**config.mk**
```make
export PLATFORM = asap7
export DESIGN_NAME = des_key_schedule
export DESIGN_NICKNAME = d
export VERILOG_FILES = /design/src/rtl/des_pkg.sv /design/src/rtl/des_pc2.sv /design/src/rtl/des_key_schedule.sv
export SDC_FILE = /design/constraint.sdc
export NUM_CORES = 1
export LEC_CHECK = 0
export BUFFER_PORTS_ARGS = -buffer_cell BUFx2_ASAP7_75t_R
export CORE_MARGIN = 0.5
export CORE_UTILIZATION = 50
export CORNER = BC
export DETAILED_ROUTE_END_ITERATION = 7
export GPL_TIMING_DRIVEN = 1
export HOLD_SLACK_MARGIN = 15.0
export PLACE_DENSITY_LB_ADDON = 0.25
export SLEW_MARGIN = 10
export SYNTH_ARGS = -nofsm -noshare
export SYNTH_HDL_FRONTEND = slang
export SYNTH_SLANG_ARGS = --single-unit
```
**constraint.sdc**
```tcl
# times in ps, capacitances in fF
create_clock -name clk -period 440 [get_ports clk]
set_clock_uncertainty 15 [all_clocks]
set_input_delay 44 -clock clk [delete_from_list [all_inputs] [get_ports clk]]
set_output_delay 44 -clock clk [all_outputs]
set_load 2 [all_outputs]
```
**src/rtl/des_pkg.sv**
```systemverilog
// des_pkg: DES key-schedule tables, widths, FSM state type and bit helpers
package des_pkg;
  localparam int KEY_W = 64;
  localparam int HALF_W = 28;
  localparam int SUBKEY_W = 48;
  typedef enum logic [1:0] {IDLE, LOAD, EMIT, FINISH} state_t;
  localparam int PC1 [0:55] = '{
    57, 49, 41, 33, 25, 17, 9, 1, 58, 50, 42, 34, 26, 18,
    10, 2, 59, 51, 43, 35, 27, 19, 11, 3, 60, 52, 44, 36,
    63, 55, 47, 39, 31, 23, 15, 7, 62, 54, 46, 38, 30, 22,
    14, 6, 61, 53, 45, 37, 29, 21, 13, 5, 28, 20, 12, 4};
  localparam int PC2 [0:47] = '{
    14, 17, 11, 24, 1, 5, 3, 28, 15, 6, 21, 10,
    23, 19, 12, 4, 26, 8, 16, 7, 27, 20, 13, 2,
    41, 52, 31, 37, 47, 55, 30, 40, 51, 45, 33, 48,
    44, 49, 39, 56, 34, 53, 46, 42, 50, 36, 29, 32};
  localparam int SHIFT [0:15] = '{1, 1, 2, 2, 2, 2, 2, 2, 1, 2, 2, 2, 2, 2, 2, 1};
  // DES bit n of the key sits at key[KEY_W+1-n]; CD bit n sits at cd[2*HALF_W-n]
  function automatic logic [2*HALF_W-1:0] pc1(input logic [KEY_W:1] k);
    logic [2*HALF_W-1:0] r;
    for (int i = 0; i < 2 * HALF_W; i++) r[2*HALF_W-1-i] = k[KEY_W+1-PC1[i]];
    return r;
  endfunction
  // left rotation of a 28-bit half; s may range 0..28
  function automatic logic [HALF_W-1:0] rotl(input logic [HALF_W-1:0] x, input int s);
    logic [2*HALF_W-1:0] y;
    y = {x, x} << s;
    return y[2*HALF_W-1:HALF_W];
  endfunction
endpackage

```
**src/rtl/des_pc2.sv**
```systemverilog
// des_pc2: combinational PC-2 compression of the 56-bit C||D into a 48-bit subkey
module des_pc2
  import des_pkg::*;
(
  input  logic [2*HALF_W-1:0] cd,
  output logic [SUBKEY_W:1]   subkey
);
  for (genvar i = 0; i < SUBKEY_W; i++) begin : g_bit
    assign subkey[SUBKEY_W-i] = cd[2*HALF_W-PC2[i]];
  end
  // PC-2 drops eight CD bits by definition
  logic unused_cd;
  assign unused_cd = ^cd;
endmodule

```
**src/rtl/des_key_schedule.sv**
```systemverilog
// des_key_schedule: streams the 16 DES round keys (forward or reverse) over a valid/ready handshake
module des_key_schedule
  import des_pkg::*;
#(
  parameter bit PARITY_CHECK = 0,
  parameter bit STALL_HOLD = 1
) (
  input  logic              clk,
  input  logic              rst_n,
  input  logic              start,
  input  logic [KEY_W:1]    key,
  input  logic              decrypt,
  input  logic              subkey_ready,
  output logic              subkey_valid,
  output logic [SUBKEY_W:1] subkey,
  output logic [4:0]        round_idx,
  output logic              busy,
  output logic              done,
  output logic              parity_err
);
  state_t state;
  logic [HALF_W-1:0] c, d;
  logic dec, hs, perr;
  logic [3:0] cnt;
  int amt;
  logic [2*HALF_W-1:0] cd_next;
  logic [SUBKEY_W:1] sk_next;
  // next C/D: first rotation in LOAD, then one step per handshake; the last step restores C0/D0
  always_comb begin
    hs = state == EMIT && subkey_valid && subkey_ready;
    perr = 1'b0;
    for (int b = 0; b < 8; b++) perr |= ~^key[8*b+1 +: 8];
    amt = state == LOAD ? (dec ? 0 : SHIFT[0]) :
          !hs ? 0 :
          dec ? HALF_W - SHIFT[~cnt] :
          cnt == 4'd15 ? 0 : SHIFT[cnt + 4'd1];
    cd_next = {rotl(c, amt), rotl(d, amt)};
  end
  des_pc2 u_pc2 (.cd(cd_next), .subkey(sk_next));
  // schedule FSM with registered outputs; done is raised leaving FINISH and blocks start that cycle
  always_ff @(posedge clk or negedge rst_n) begin
    if (!rst_n) begin
      state <= IDLE;
      c <= '0;
      d <= '0;
      dec <= 1'b0;
      cnt <= '0;
      subkey_valid <= 1'b0;
      subkey <= '0;
      round_idx <= '0;
      busy <= 1'b0;
      done <= 1'b0;
      parity_err <= 1'b0;
    end else begin
      case (state)
        IDLE: begin
          done <= 1'b0;
          if (start && !done) begin
            {c, d} <= pc1(key);
            dec <= decrypt;
            parity_err <= PARITY_CHECK && perr;
            busy <= 1'b1;
            state <= LOAD;
          end
        end
        LOAD: begin
          {c, d} <= cd_next;
          subkey <= sk_next;
          round_idx <= dec ? 5'd16 : 5'd1;
          cnt <= '0;
          state <= EMIT;
        end
        EMIT: begin
          {c, d} <= cd_next;
          if (hs || !STALL_HOLD) subkey <= sk_next;
          if (!subkey_valid) subkey_valid <= 1'b1;
          else if (hs) begin
            cnt <= cnt + 4'd1;
            if (cnt == 4'd15) begin
              subkey_valid <= 1'b0;
              state <= FINISH;
            end else round_idx <= dec ? round_idx - 5'd1 : round_idx + 5'd1;
          end
        end
        FINISH: begin
          done <= 1'b1;
          busy <= 1'b0;
          state <= IDLE;
        end
        default: state <= IDLE;
      endcase
    end
  end
endmodule

```
Word-level counts from Yosys, hierarchy flattened
Memories as Yosys holds them, arrays and structs flattened.
Index checks and enable logic that the tools add are counted.
- flip-flop bits (word level): 119
- bits in latches: 0
- bits in writable memories: 0
- memory bits (read-only): 1024
- bits of input ports: 69
- output and inout bits: 57
- memories: 2
- add/sub/neg operators: 4
- $mul: 0
- divide/modulo/power cells: 0
- $lt $le $gt $ge: 2
- eq/ne operators: 9
- shift operators: 2
- multiplexer cells: 35
- bitwise gates (word level): 3
- reductions and logical operators: 16
- memories (name ; depth ; width ; read ports ; clocked after memory_dff ; wr ports ; RTL line ; source):
    (name not given) ; 16 ; 32 ; 1 ; 0 ; 0 ; des_key_schedule.sv:36 ; cnt == 4'd15 ? 0 : SHIFT[cnt + 4'd1];
    (name not given) ; 16 ; 32 ; 1 ; 0 ; 0 ; des_key_schedule.sv:35 ; dec ? HALF_W - SHIFT[~cnt] :
- operators with widths (cell ; number):
    $mux W32 ; 8
    $pmux W28 S2 ; 2
    $shl A56 B32 Y56 ; 2
    $pmux W48 S2 ; 1
    $mux W28 ; 2
    $mux W48 ; 1
    $sub A6 B32 Y32 const A ; 1
    $mux W5 ; 5
    $ge A5 B5 Y1 const B ; 2
    $not A4 Y5 ; 2
    $pmux W5 S2 ; 1
    $mux W2 ; 4
    $mux W4 ; 2
    $ne A2 B2 Y1 const B ; 4
    $pmux W2 S4 ; 1
    $pmux W4 S2 ; 1
    $reduce_and A2 Y1 ; 4
    $reduce_and A4 Y1 ; 2
    $reduce_bool A2 Y1 ; 3
    $add A5 B1 Y5 const B ; 1
    $mux W1 ; 5
    $sub A5 B1 Y5 const B ; 1
    $add A4 B1 Y4 const B ; 1
    $eq A2 B2 Y1 const B ; 2
    10 further kinds ; 13

Logic depth before layout (Yosys ltp)
Gate-level depths: netlist (run 1).
- depth after elaboration: 12
- mapped depth: 9

Modules after synthesis
From an unflattened synthesis (run 1), not the netlist that was laid out.
- cell total of the unflattened synthesis: 1005
- area total of the unflattened synthesis: 128.814 sq um
- modules (own cells, without submodules) (module ; times used ; cells each ; area an instance (sq um)):
    des_key_schedule ; 1 ; 957 ; 125.315
    des_pc2 ; 1 ; 48 ; 3.499

Worst setup path after synthesis (run 1)
Ideal clock, no wire load.
- path kind: reg-to-reg
- start point: register dec
- end point: register d[27]
- arrival: 247.7 ps
- data required time: 410.2 ps
- setup slack: 162.4 ps
- stages on the path, launching flop included: 9
- buffers on the path: 3
- cell sequence: DFFASRHQNx1 -> INVx1 -> NOR2x1 -> OA33x2 -> BUFx3 -> BUFx4f -> BUFx3 -> OAI21x1 -> OA222x2
- word-level cells in the longest chain between the ends: 5
- elaborated cells on any way between the ends: 6
- RTL lines (element ; RTL line ; source):
    start, declared ; des_key_schedule.sv:23 ; logic dec, hs, perr;
    start signal, assigned ; des_key_schedule.sv:60 ; dec <= decrypt;
    $mux W32 ; des_key_schedule.sv:35 ;
    $mux W32 ; des_key_schedule.sv:34 ; !hs ? 0 :
    $mux W32 * ; des_key_schedule.sv:33 ; amt = state == LOAD ? (dec ? 0 : SHIFT[0]) :
    $shl A56 B32 Y56 * ; des_pkg.sv:27 ; y = {x, x} << s;
    $pmux W28 S2 * ; des_key_schedule.sv:55 ; case (state)
    end signal, assigned ; des_key_schedule.sv:59 ; {c, d} <= pc1(key);
    end signal, assigned ; des_key_schedule.sv:67 ; {c, d} <= cd_next;
    end signal, assigned ; des_key_schedule.sv:74 ; {c, d} <= cd_next;
    end, declared ; des_key_schedule.sv:22 ; logic [HALF_W-1:0] c, d;
Mark *: on every way between the ends. The rest lies on a longest branch, timed or not.
A chain may end at the register's enable or synchronous reset.

Final worst setup path (run 1)
- start point: register state[0]
- end point: register subkey[47] (netlist name)
- word-level cells in the longest chain between the ends: 8
- elaborated cells on any way between the ends: 12
- RTL lines (element ; RTL line ; source):
    start, declared ; des_key_schedule.sv:21 ; state_t state;
    start signal, assigned ; des_key_schedule.sv:43 ; state <= IDLE;
    start signal, assigned ; des_key_schedule.sv:63 ; state <= LOAD;
    start signal, assigned ; des_key_schedule.sv:71 ; state <= EMIT;
    $eq A2 B2 Y1 ; des_key_schedule.sv:30, des_key_schedule.sv:55 ;
    $logic_and A1 B1 Y1 (2 in series) ; des_key_schedule.sv:30 ; hs = state == EMIT && subkey_valid && subkey_ready;
    $mux W32 ; des_key_schedule.sv:34 ;
    $mux W32 ; des_key_schedule.sv:33 ;
    $shl A56 B32 Y56 ; des_pkg.sv:27 ;
    $mux W48 ; des_key_schedule.sv:75 ; if (hs || !STALL_HOLD) subkey <= sk_next;
    $pmux W48 S2 ; des_key_schedule.sv:55 ;
    end signal, assigned ; des_key_schedule.sv:68 ; subkey <= sk_next;
    end signal, assigned ; des_key_schedule.sv:75 ;
    end, declared ; des_key_schedule.sv:15 ; output logic [SUBKEY_W:1] subkey,
Parallel ways exist; a longest one is shown, timed or not. The select of a mux whose other input is x is not followed.

==> results.py, run 1 <==
metrics = {
    "cells_and_area": {
        "drive_gt1_frac": 0.417,
        "n_antenna_cell": 0,
        "area_growth_pct": 19.3,
        "finish.net_count": 1347,
    },
    "floorplanning": {
        "pin_count": 126,
        "fp.dieW_um": 17.3,
        "die_area_um2": 298,
        "die_h_um": 17.3,
        "design.core.area_um2": 262,
        "initial_core_util": 0.504,
        "rows": 60,
    },
    "critical_path": {
        "reg2reg_to": "subkey[47]",
        "slowest_stage": "DFFASRHQNx1",
        "crit_fanout": 35,
        "crit_path_frequent_cell": "BUFx3",
        "criticalPathCategory": "reg2reg",
        "r2r_slack_ps": 49,
        "r2r_start": "state[0]",
        "endpoint_kind": "flip-flop",
        "slowest_delay_ps": 69,
        "crit_chain": "INVx1 > OR4x1 > BUFx3 > NAND2x1 > BUFx3 > AND2x2 > OA211x2 > AOI221x1",
        "critPathRequiredTime_ps": 471,
        "start_kind": "flip-flop",
        "rr_worst_depth": 8,
        "arrival_ps": 422,
    },
    "synthesis": {
        "synthAdderAreaFrac": 0.00254,
        "ys.flop_type": "DFFASRHQNx1",
        "synth-compound-area-share": 0.390,
        "synth_comb_area_leader": "compound AO/OA/AOI/OAI gates",
        "synth_xor_area_frac": 0.00121,
        "synthArstFlopShare": 1.00,
        "seq_area_frac_synth": 0.341,
        "synth.distinct_cells": 40,
        "synthSimpleGateAreaFrac": 0.182,
        "synth_area_um2": 132,
        "avgSynthCellArea_um2": 0.135,
        "synth_cells": 979,
        "synth_seq_cells": 119,
        "yosysWarningCount": 1,
    },
    "sta": {
        "rsz0062_at_grt": "no",
        "fmax_mhz": 2560,
        "hold-worst-slack_ps": 16.7,
        "setup_violations": 0,
        "tightest_slew_ps": 236,
        "fin_ws_ps": 49.1,
        "hold_viol": 0,
        "final_max_slew_viol_count": 0,
        "period_share": 0.889,
        "finalCriticalPeriod_ps": 391,
        "tns_ps": 0,
        "slew_headroom": 0.262,
    },
    "clock_tree": {
        "cts_buffer_depth": 2,
        "cts_tree": "done",
        "ctsRootBufferMaster": "BUFx4",
        "clkSlewWorstSetupHoldPaths_ps": 14,
        "cts.sinks": 119,
        "clkLatencyLatePin_ps": 65,
        "htree_levels": 4,
        "cts_buffers": 17,
    },
    "global_routing": {
        "grt_start_max_net_pins": 71,
        "grt_pass1_vias": 10321,
        "grt_pass1_wl_mm": 5.56,
        "overflow": 0,
        "grt_usage": 0.147,
    },
    "status": {
        "status": "finished, final reports clean",
    },
    "run": {
        "cap_viol_max_count": 0,
    },
    "route": {
        "vias_per_cell": 8.37,
        "wl_m2_mm": 1.20,
        "routed_wl_mm": 3.67,
        "num_vias": 11795,
        "wl_m3_mm": 2.03,
        "route.top_layer_used": "M5",
        "first_iter_violations": 323,
        "drc": 0,
        "ant_nets": 0,
        "wl_per_cell_um": 2.60,
        "drt_first_pass_iters": 6,
        "route.m4.wl_um": 376,
    },
    "power": {
        "power_leakage_uw": 0.0778,
        "power.density_nw_per_um2": 27500,
        "ir_drop_mv": 8.63,
    },
    "placed_design": {
        "io_buffers": 116,
        "gp_congestion": 0.607,
        "hpwl_mm": 2.41,
        "preCtsSetupSlack_ps": 56.8,
    },
    "hold_path": {
        "min_path_cells": 6,
        "whs_endpoint": "c[26]",
        "hp-start": "key[16]",
        "hp-class": "in2reg",
    },
}
==> routing by layer <==
layer  global-route usage  vias to the layer above
M7                      0                        -
M2                  0.330                     6595
M6                      0                        0
M5                 0.0245                        0
M4                 0.0257                      115
M3                  0.330                      953
M1                      -                     4132
==> worst max-delay path: cells and delay by family, from the launching register on <==
kind,cells,cell delay (ps)
and+or+nand+nor,3,100
AOI/OAI and AO/OA,2,65
DFF,1,69
buffers and inverters,3,106
==> power by group <==
part / leakage, uW / internal (uW) / switching [uW]
Clock: 0.00457 / 268 / 203
Combinational: 0.0592 / 1340 / 1520
Sequential: 0.0140 / 755 / 252
Total: 0.0778 / 2360 / 1980
==> how the worst max path moves through the flow <==
stage	slack (ps)	endpoint	depth (start not counted)	startpoint
3_5_place_dp	57	subkey[47]	8	state[0]
6_report	49	subkey[47]	8	state[0]
4_1_cts	55	subkey[47]	8	state[0]
2_1_floorplan	162	d[27]	8	dec
5_1_grt	41	subkey[16]	8	state[0]
3_3_place_gp	59	subkey[47]	8	state[0]
==> cells by family (layout without fill, tap and decap cells) <==
family | count (synthesis) | count (layout)
other | 2 | 120
adders and majority gates | 2 | 2
and+or+nand+nor | 269 | 269
DFF | 119 | 119
buffers and inverters | 174 | 367
xor gates and xnor gates | 1 | 1
AOI/OAI and AO/OA | 412 | 412
==> Yosys cell counts (all sizes together), types with 4 or more instances <==
| library cell | instances | area (um^2) |
|---|---|---|
| DFFASRHQN | 119 | 45.1 |
| BUF | 94 | 7.38 |
| OA21 | 92 | 9.39 |
| INV | 80 | 3.50 |
| OA211 | 77 | 8.98 |
| AND3 | 67 | 5.86 |
| AO21 | 59 | 5.16 |
| OR3 | 57 | 4.99 |
| OAI21 | 50 | 5.83 |
| AOI211 | 39 | 6.82 |
| NAND2 | 34 | 2.97 |
| OR2 | 28 | 2.54 |
| NOR2 | 26 | 2.27 |
| AND2 | 24 | 2.10 |
| AOI221 | 21 | 4.29 |
| OA222 | 19 | 3.32 |
| OR4 | 17 | 1.75 |
| AND4 | 15 | 1.53 |
| AOI22 | 13 | 1.90 |
| AO221 | 11 | 1.60 |
| AOI21 | 10 | 1.17 |
| AO32 | 7 | 0.816 |
| AO22 | 4 | 0.525 |
==> flip-flops by register name, summed over array words and instances (netlist names) <==
register,count
subkey,48
d,28
subkey_valid,1
cnt,4
round_idx,5
state,2
done,1
dec,1
c,28
busy,1
==> area by class of cell <==
cell class / count / area, um^2
fill: 1426 / 105
sequential: 119 / 45.1
tie: 120 / 5.25
clock buffer: 20 / 3.95
inverter: 80 / 3.50
timing repair buffer: 255 / 19.2
clock inverter: 12 / 1.09
tap: 120 / 3.50
multi-input combinational: 684 / 76.2
==> through the flow <==
stage	instance area [um^2]	power [uW]	util	cells
after global placement	144	3770	0.548	1257
after detailed placement	144	3780	0.548	1257
after CTS	158	4290	0.600	1408
final	158	4340	0.601	1410
after global routing	158	4450	0.601	1410
after floorplan	137	3400	-	1097
==> cells in the final DEF, fill, tap and decap left out, drive strengths merged, types with 2 or more instances in the layout <==
cell | synthesis | routed
AOI22 | 13 | 13
AOI221 | 21 | 21
BUF | 94 | 275
AOI211 | 39 | 39
OAI22 | 2 | 2
OR3 | 57 | 57
AO31 | 3 | 3
INV | 80 | 92
NOR2 | 26 | 26
AND3 | 67 | 67
DFFASRHQN | 119 | 119
AO32 | 7 | 7
AO221 | 11 | 11
OA21 | 92 | 92
OA22 | 3 | 3
AND4 | 15 | 15
OA222 | 19 | 19
AO22 | 4 | 4
AO21 | 59 | 59
AOI21 | 10 | 10
OAI21 | 50 | 50
NAND2 | 34 | 34
OA211 | 77 | 77
OR4 | 17 | 17
TIEHI | 1 | 119
OR2 | 28 | 28
AND2 | 24 | 24
==> repair_timing <==
item                                    in CTS  in global routing
resized for setup                            0                  0
hold buffers                               119                  2
setup buffers                                0                  0
hold endpoints to repair                   121                  3
endpoints found under the setup margin       0                  0
Note: power is estimated with default switching activity, not from simulation.
==> inputs of run 2 (changes only) <==
Settings changed: SETUP_SLACK_MARGIN set to 50.0.
==> run 2 against run 1 <==
  * Die area unchanged
  * Via count up 0.65%
  * Clock power about the same
  * Final cell count unchanged
  * Worst setup slack better by 13 ps
  * Worst hold slack better by 0.16 ps
  * Critical path depth down 1
  * Sequential share of layout area about the same
  * Critical endpoint is now subkey[1]
  * Largest power group unchanged
  * Highest routed layer unchanged
==> results.py, run 2 (same netlist as run 1, synthesis figures left out) <==
metrics = {
    "placed_design": {
        "hpwl_mm": 2.41,
        "dp.cells": 1257,
        "io_buffers": 116,
        "gp_congestion": 0.607,
        "preCtsSetupSlack_ps": 56.8,
    },
    "critical_path": {
        "r2r_slack_ps": 62,
        "criticalPathCategory": "reg2reg",
        "critPathRequiredTime_ps": 474,
        "slowest_delay_ps": 69,
        "path_depth": 7,
        "endpoint_kind": "flip-flop",
        "rr_worst_depth": 7,
        "crit_fanout": 18,
        "endpoint": "subkey[1]",
        "crit_family": "simple AND/OR/NAND/NOR gates",
        "reg2reg_to": "subkey[1]",
        "cp-startpoint": "state[0]",
        "slowest_stage": "DFFASRHQNx1",
        "cp_num_buf_inv": 2,
        "start_kind": "flip-flop",
        "arrival_ps": 413,
        "r2r_start": "state[0]",
        "crit_chain": "INVx1 > OR4x1 > BUFx3 > OR3x1 > AO22x1 > AO32x1 > OAI22x1",
    },
    "clock_tree": {
        "cts_buffers": 17,
        "htree_levels": 4,
        "clkLatencyLatePin_ps": 65,
        "cts_tree": "done",
        "clkSlewWorstSetupHoldPaths_ps": 13,
        "cts.sinks": 119,
        "ctsRootBufferMaster": "BUFx4",
        "cts_buffer_depth": 2,
    },
    "power": {
        "pwr-share-comb": 0.659,
        "seqPwrFrac": 0.233,
        "clockPowerShare": 0.109,
        "p_int_uw": 2360,
        "switching_share": 0.456,
        "switchingPower_uw": 1980,
        "finalPower_uw": 4340,
        "power_leakage_uw": 0.0779,
        "ir_drop_mv": 8.62,
        "power.density_nw_per_um2": 27500,
    },
    "sta": {
        "tightest_slew_ps": 220,
        "setup_violations": 0,
        "tns_ps": 0,
        "rsz0062_at_grt": "no",
        "final_max_slew_viol_count": 0,
        "fmax_mhz": 2640,
        "hold-worst-slack_ps": 16.8,
        "hold_viol": 0,
        "slew_headroom": 0.312,
        "fin_ws_ps": 61.9,
        "finalCriticalPeriod_ps": 378,
        "period_share": 0.859,
    },
    "route": {
        "wl_per_cell_um": 2.60,
        "vias_per_cell": 8.42,
        "routed_wl_mm": 3.66,
        "num_vias": 11872,
        "drc": 0,
        "drt_first_pass_iters": 5,
        "first_iter_violations": 312,
        "ant_nets": 0,
    },
    "cells_and_area": {
        "largest_register_ffs": 48,
        "area_growth_pct": 19.3,
        "n_antenna_cell": 0,
        "multiInputGateArea_um2": 76.2,
        "finish.net_count": 1347,
        "largest-register": "subkey",
        "stdcell_count": 1410,
        "n_fill_cell": 1427,
        "top_regs": "subkey: 48 flops, c: 28 flops, d: 28 flops",
        "final_common_cell": "BUFx2",
        "drive_gt1_frac": 0.417,
        "seqCellArea_um2": 45.1,
        "layout_common_cells": "236 x BUFx2, 119 x DFFASRHQNx1, 119 x TIEHIx1, 92 x OA21x2, 80 x INVx1",
    },
    "floorplanning": {
        "pin_count": 126,
        "die_h_um": 17.3,
        "design.core.area_um2": 262,
        "fp.dieW_um": 17.3,
        "rows": 60,
        "initial_core_util": 0.504,
        "die_area_um2": 298,
    },
    "hold_path": {
        "hp-class": "in2reg",
    },
    "global_routing": {
        "grt_pass1_wl_mm": 5.56,
        "grt_start_max_net_pins": 71,
        "grt_pass1_vias": 10321,
        "grt_usage": 0.147,
        "overflow": 0,
    },
    "run": {
        "cap_viol_max_count": 0,
    },
    "status": {
        "status": "finished, final reports clean",
    },
}
## run 2: power by group through the flow
stage | Sequential [uW] | Combinational, uW | Clock (uW)
2_1_floorplan | 944 | 2450 | 0
3_3_place_gp | 1010 | 2760 | 0
3_5_place_dp | 1010 | 2770 | 0
4_1_cts | 1000 | 2820 | 471
5_1_grt | 1020 | 2950 | 485
6_report | 1010 | 2860 | 472
## run 2: worst reg2reg max path: stages, from the launching register on
cell	delay [ps]
DFFASRHQNx1	69
INVx1	38
OR4x1	54
BUFx3	33
OR3x1	64
AO22x1	46
AO32x1	33
OAI22x1	13
## run 2: worst min path at each step
stage               depth (start not counted)    endpoint  slack, ps        from
CTS                                         3       d[15]         16       rst_n
floorplan                                   0        busy         12       rst_n
global placement                            1  subkey[21]         24  subkey[21]
global route                                4        d[1]         15     key[53]
detailed placement                          1  subkey[13]         24  subkey[13]
finish                                      6       c[26]         17     key[16]
## run 2: layout make-up
cell class,instances,share of cell area
clock buffers,20,0.0250
clock inverters,12,0.00693
inverters,80,0.0222
multi-input cells,684,0.483
flip-flops and latches,119,0.286
well taps,120,0.0222
tie cells,120,0.0333
repair buffers,255,0.121
## run 2: stage by stage
step	util	cell area [um^2]
3_5_place_dp	0.548	144
3_3_place_gp	0.548	144
4_1_cts	0.600	158
5_1_grt	0.601	158
6_report	0.601	158
2_1_floorplan	-	137
## run 2: timing repair
action / CTS / global route
hold buffers: 119 / 2
endpoints found under the setup margin: 0 / 24
endpoints found under the hold margin: 121 / 3
setup buffers: 0 / 0
gates resized for setup: 0 / 1
## run 2: layer usage
metal | up-vias | global-route usage | routed length, um
M5 | 0 | 0.0245 | 69
M4 | 119 | 0.0257 | 393
M6 | 0 | 0 | 0
M3 | 1018 | 0.330 | 2020
M1 | 4132 | - | -
M7 | - | 0 | 0
M2 | 6603 | 0.330 | 1180
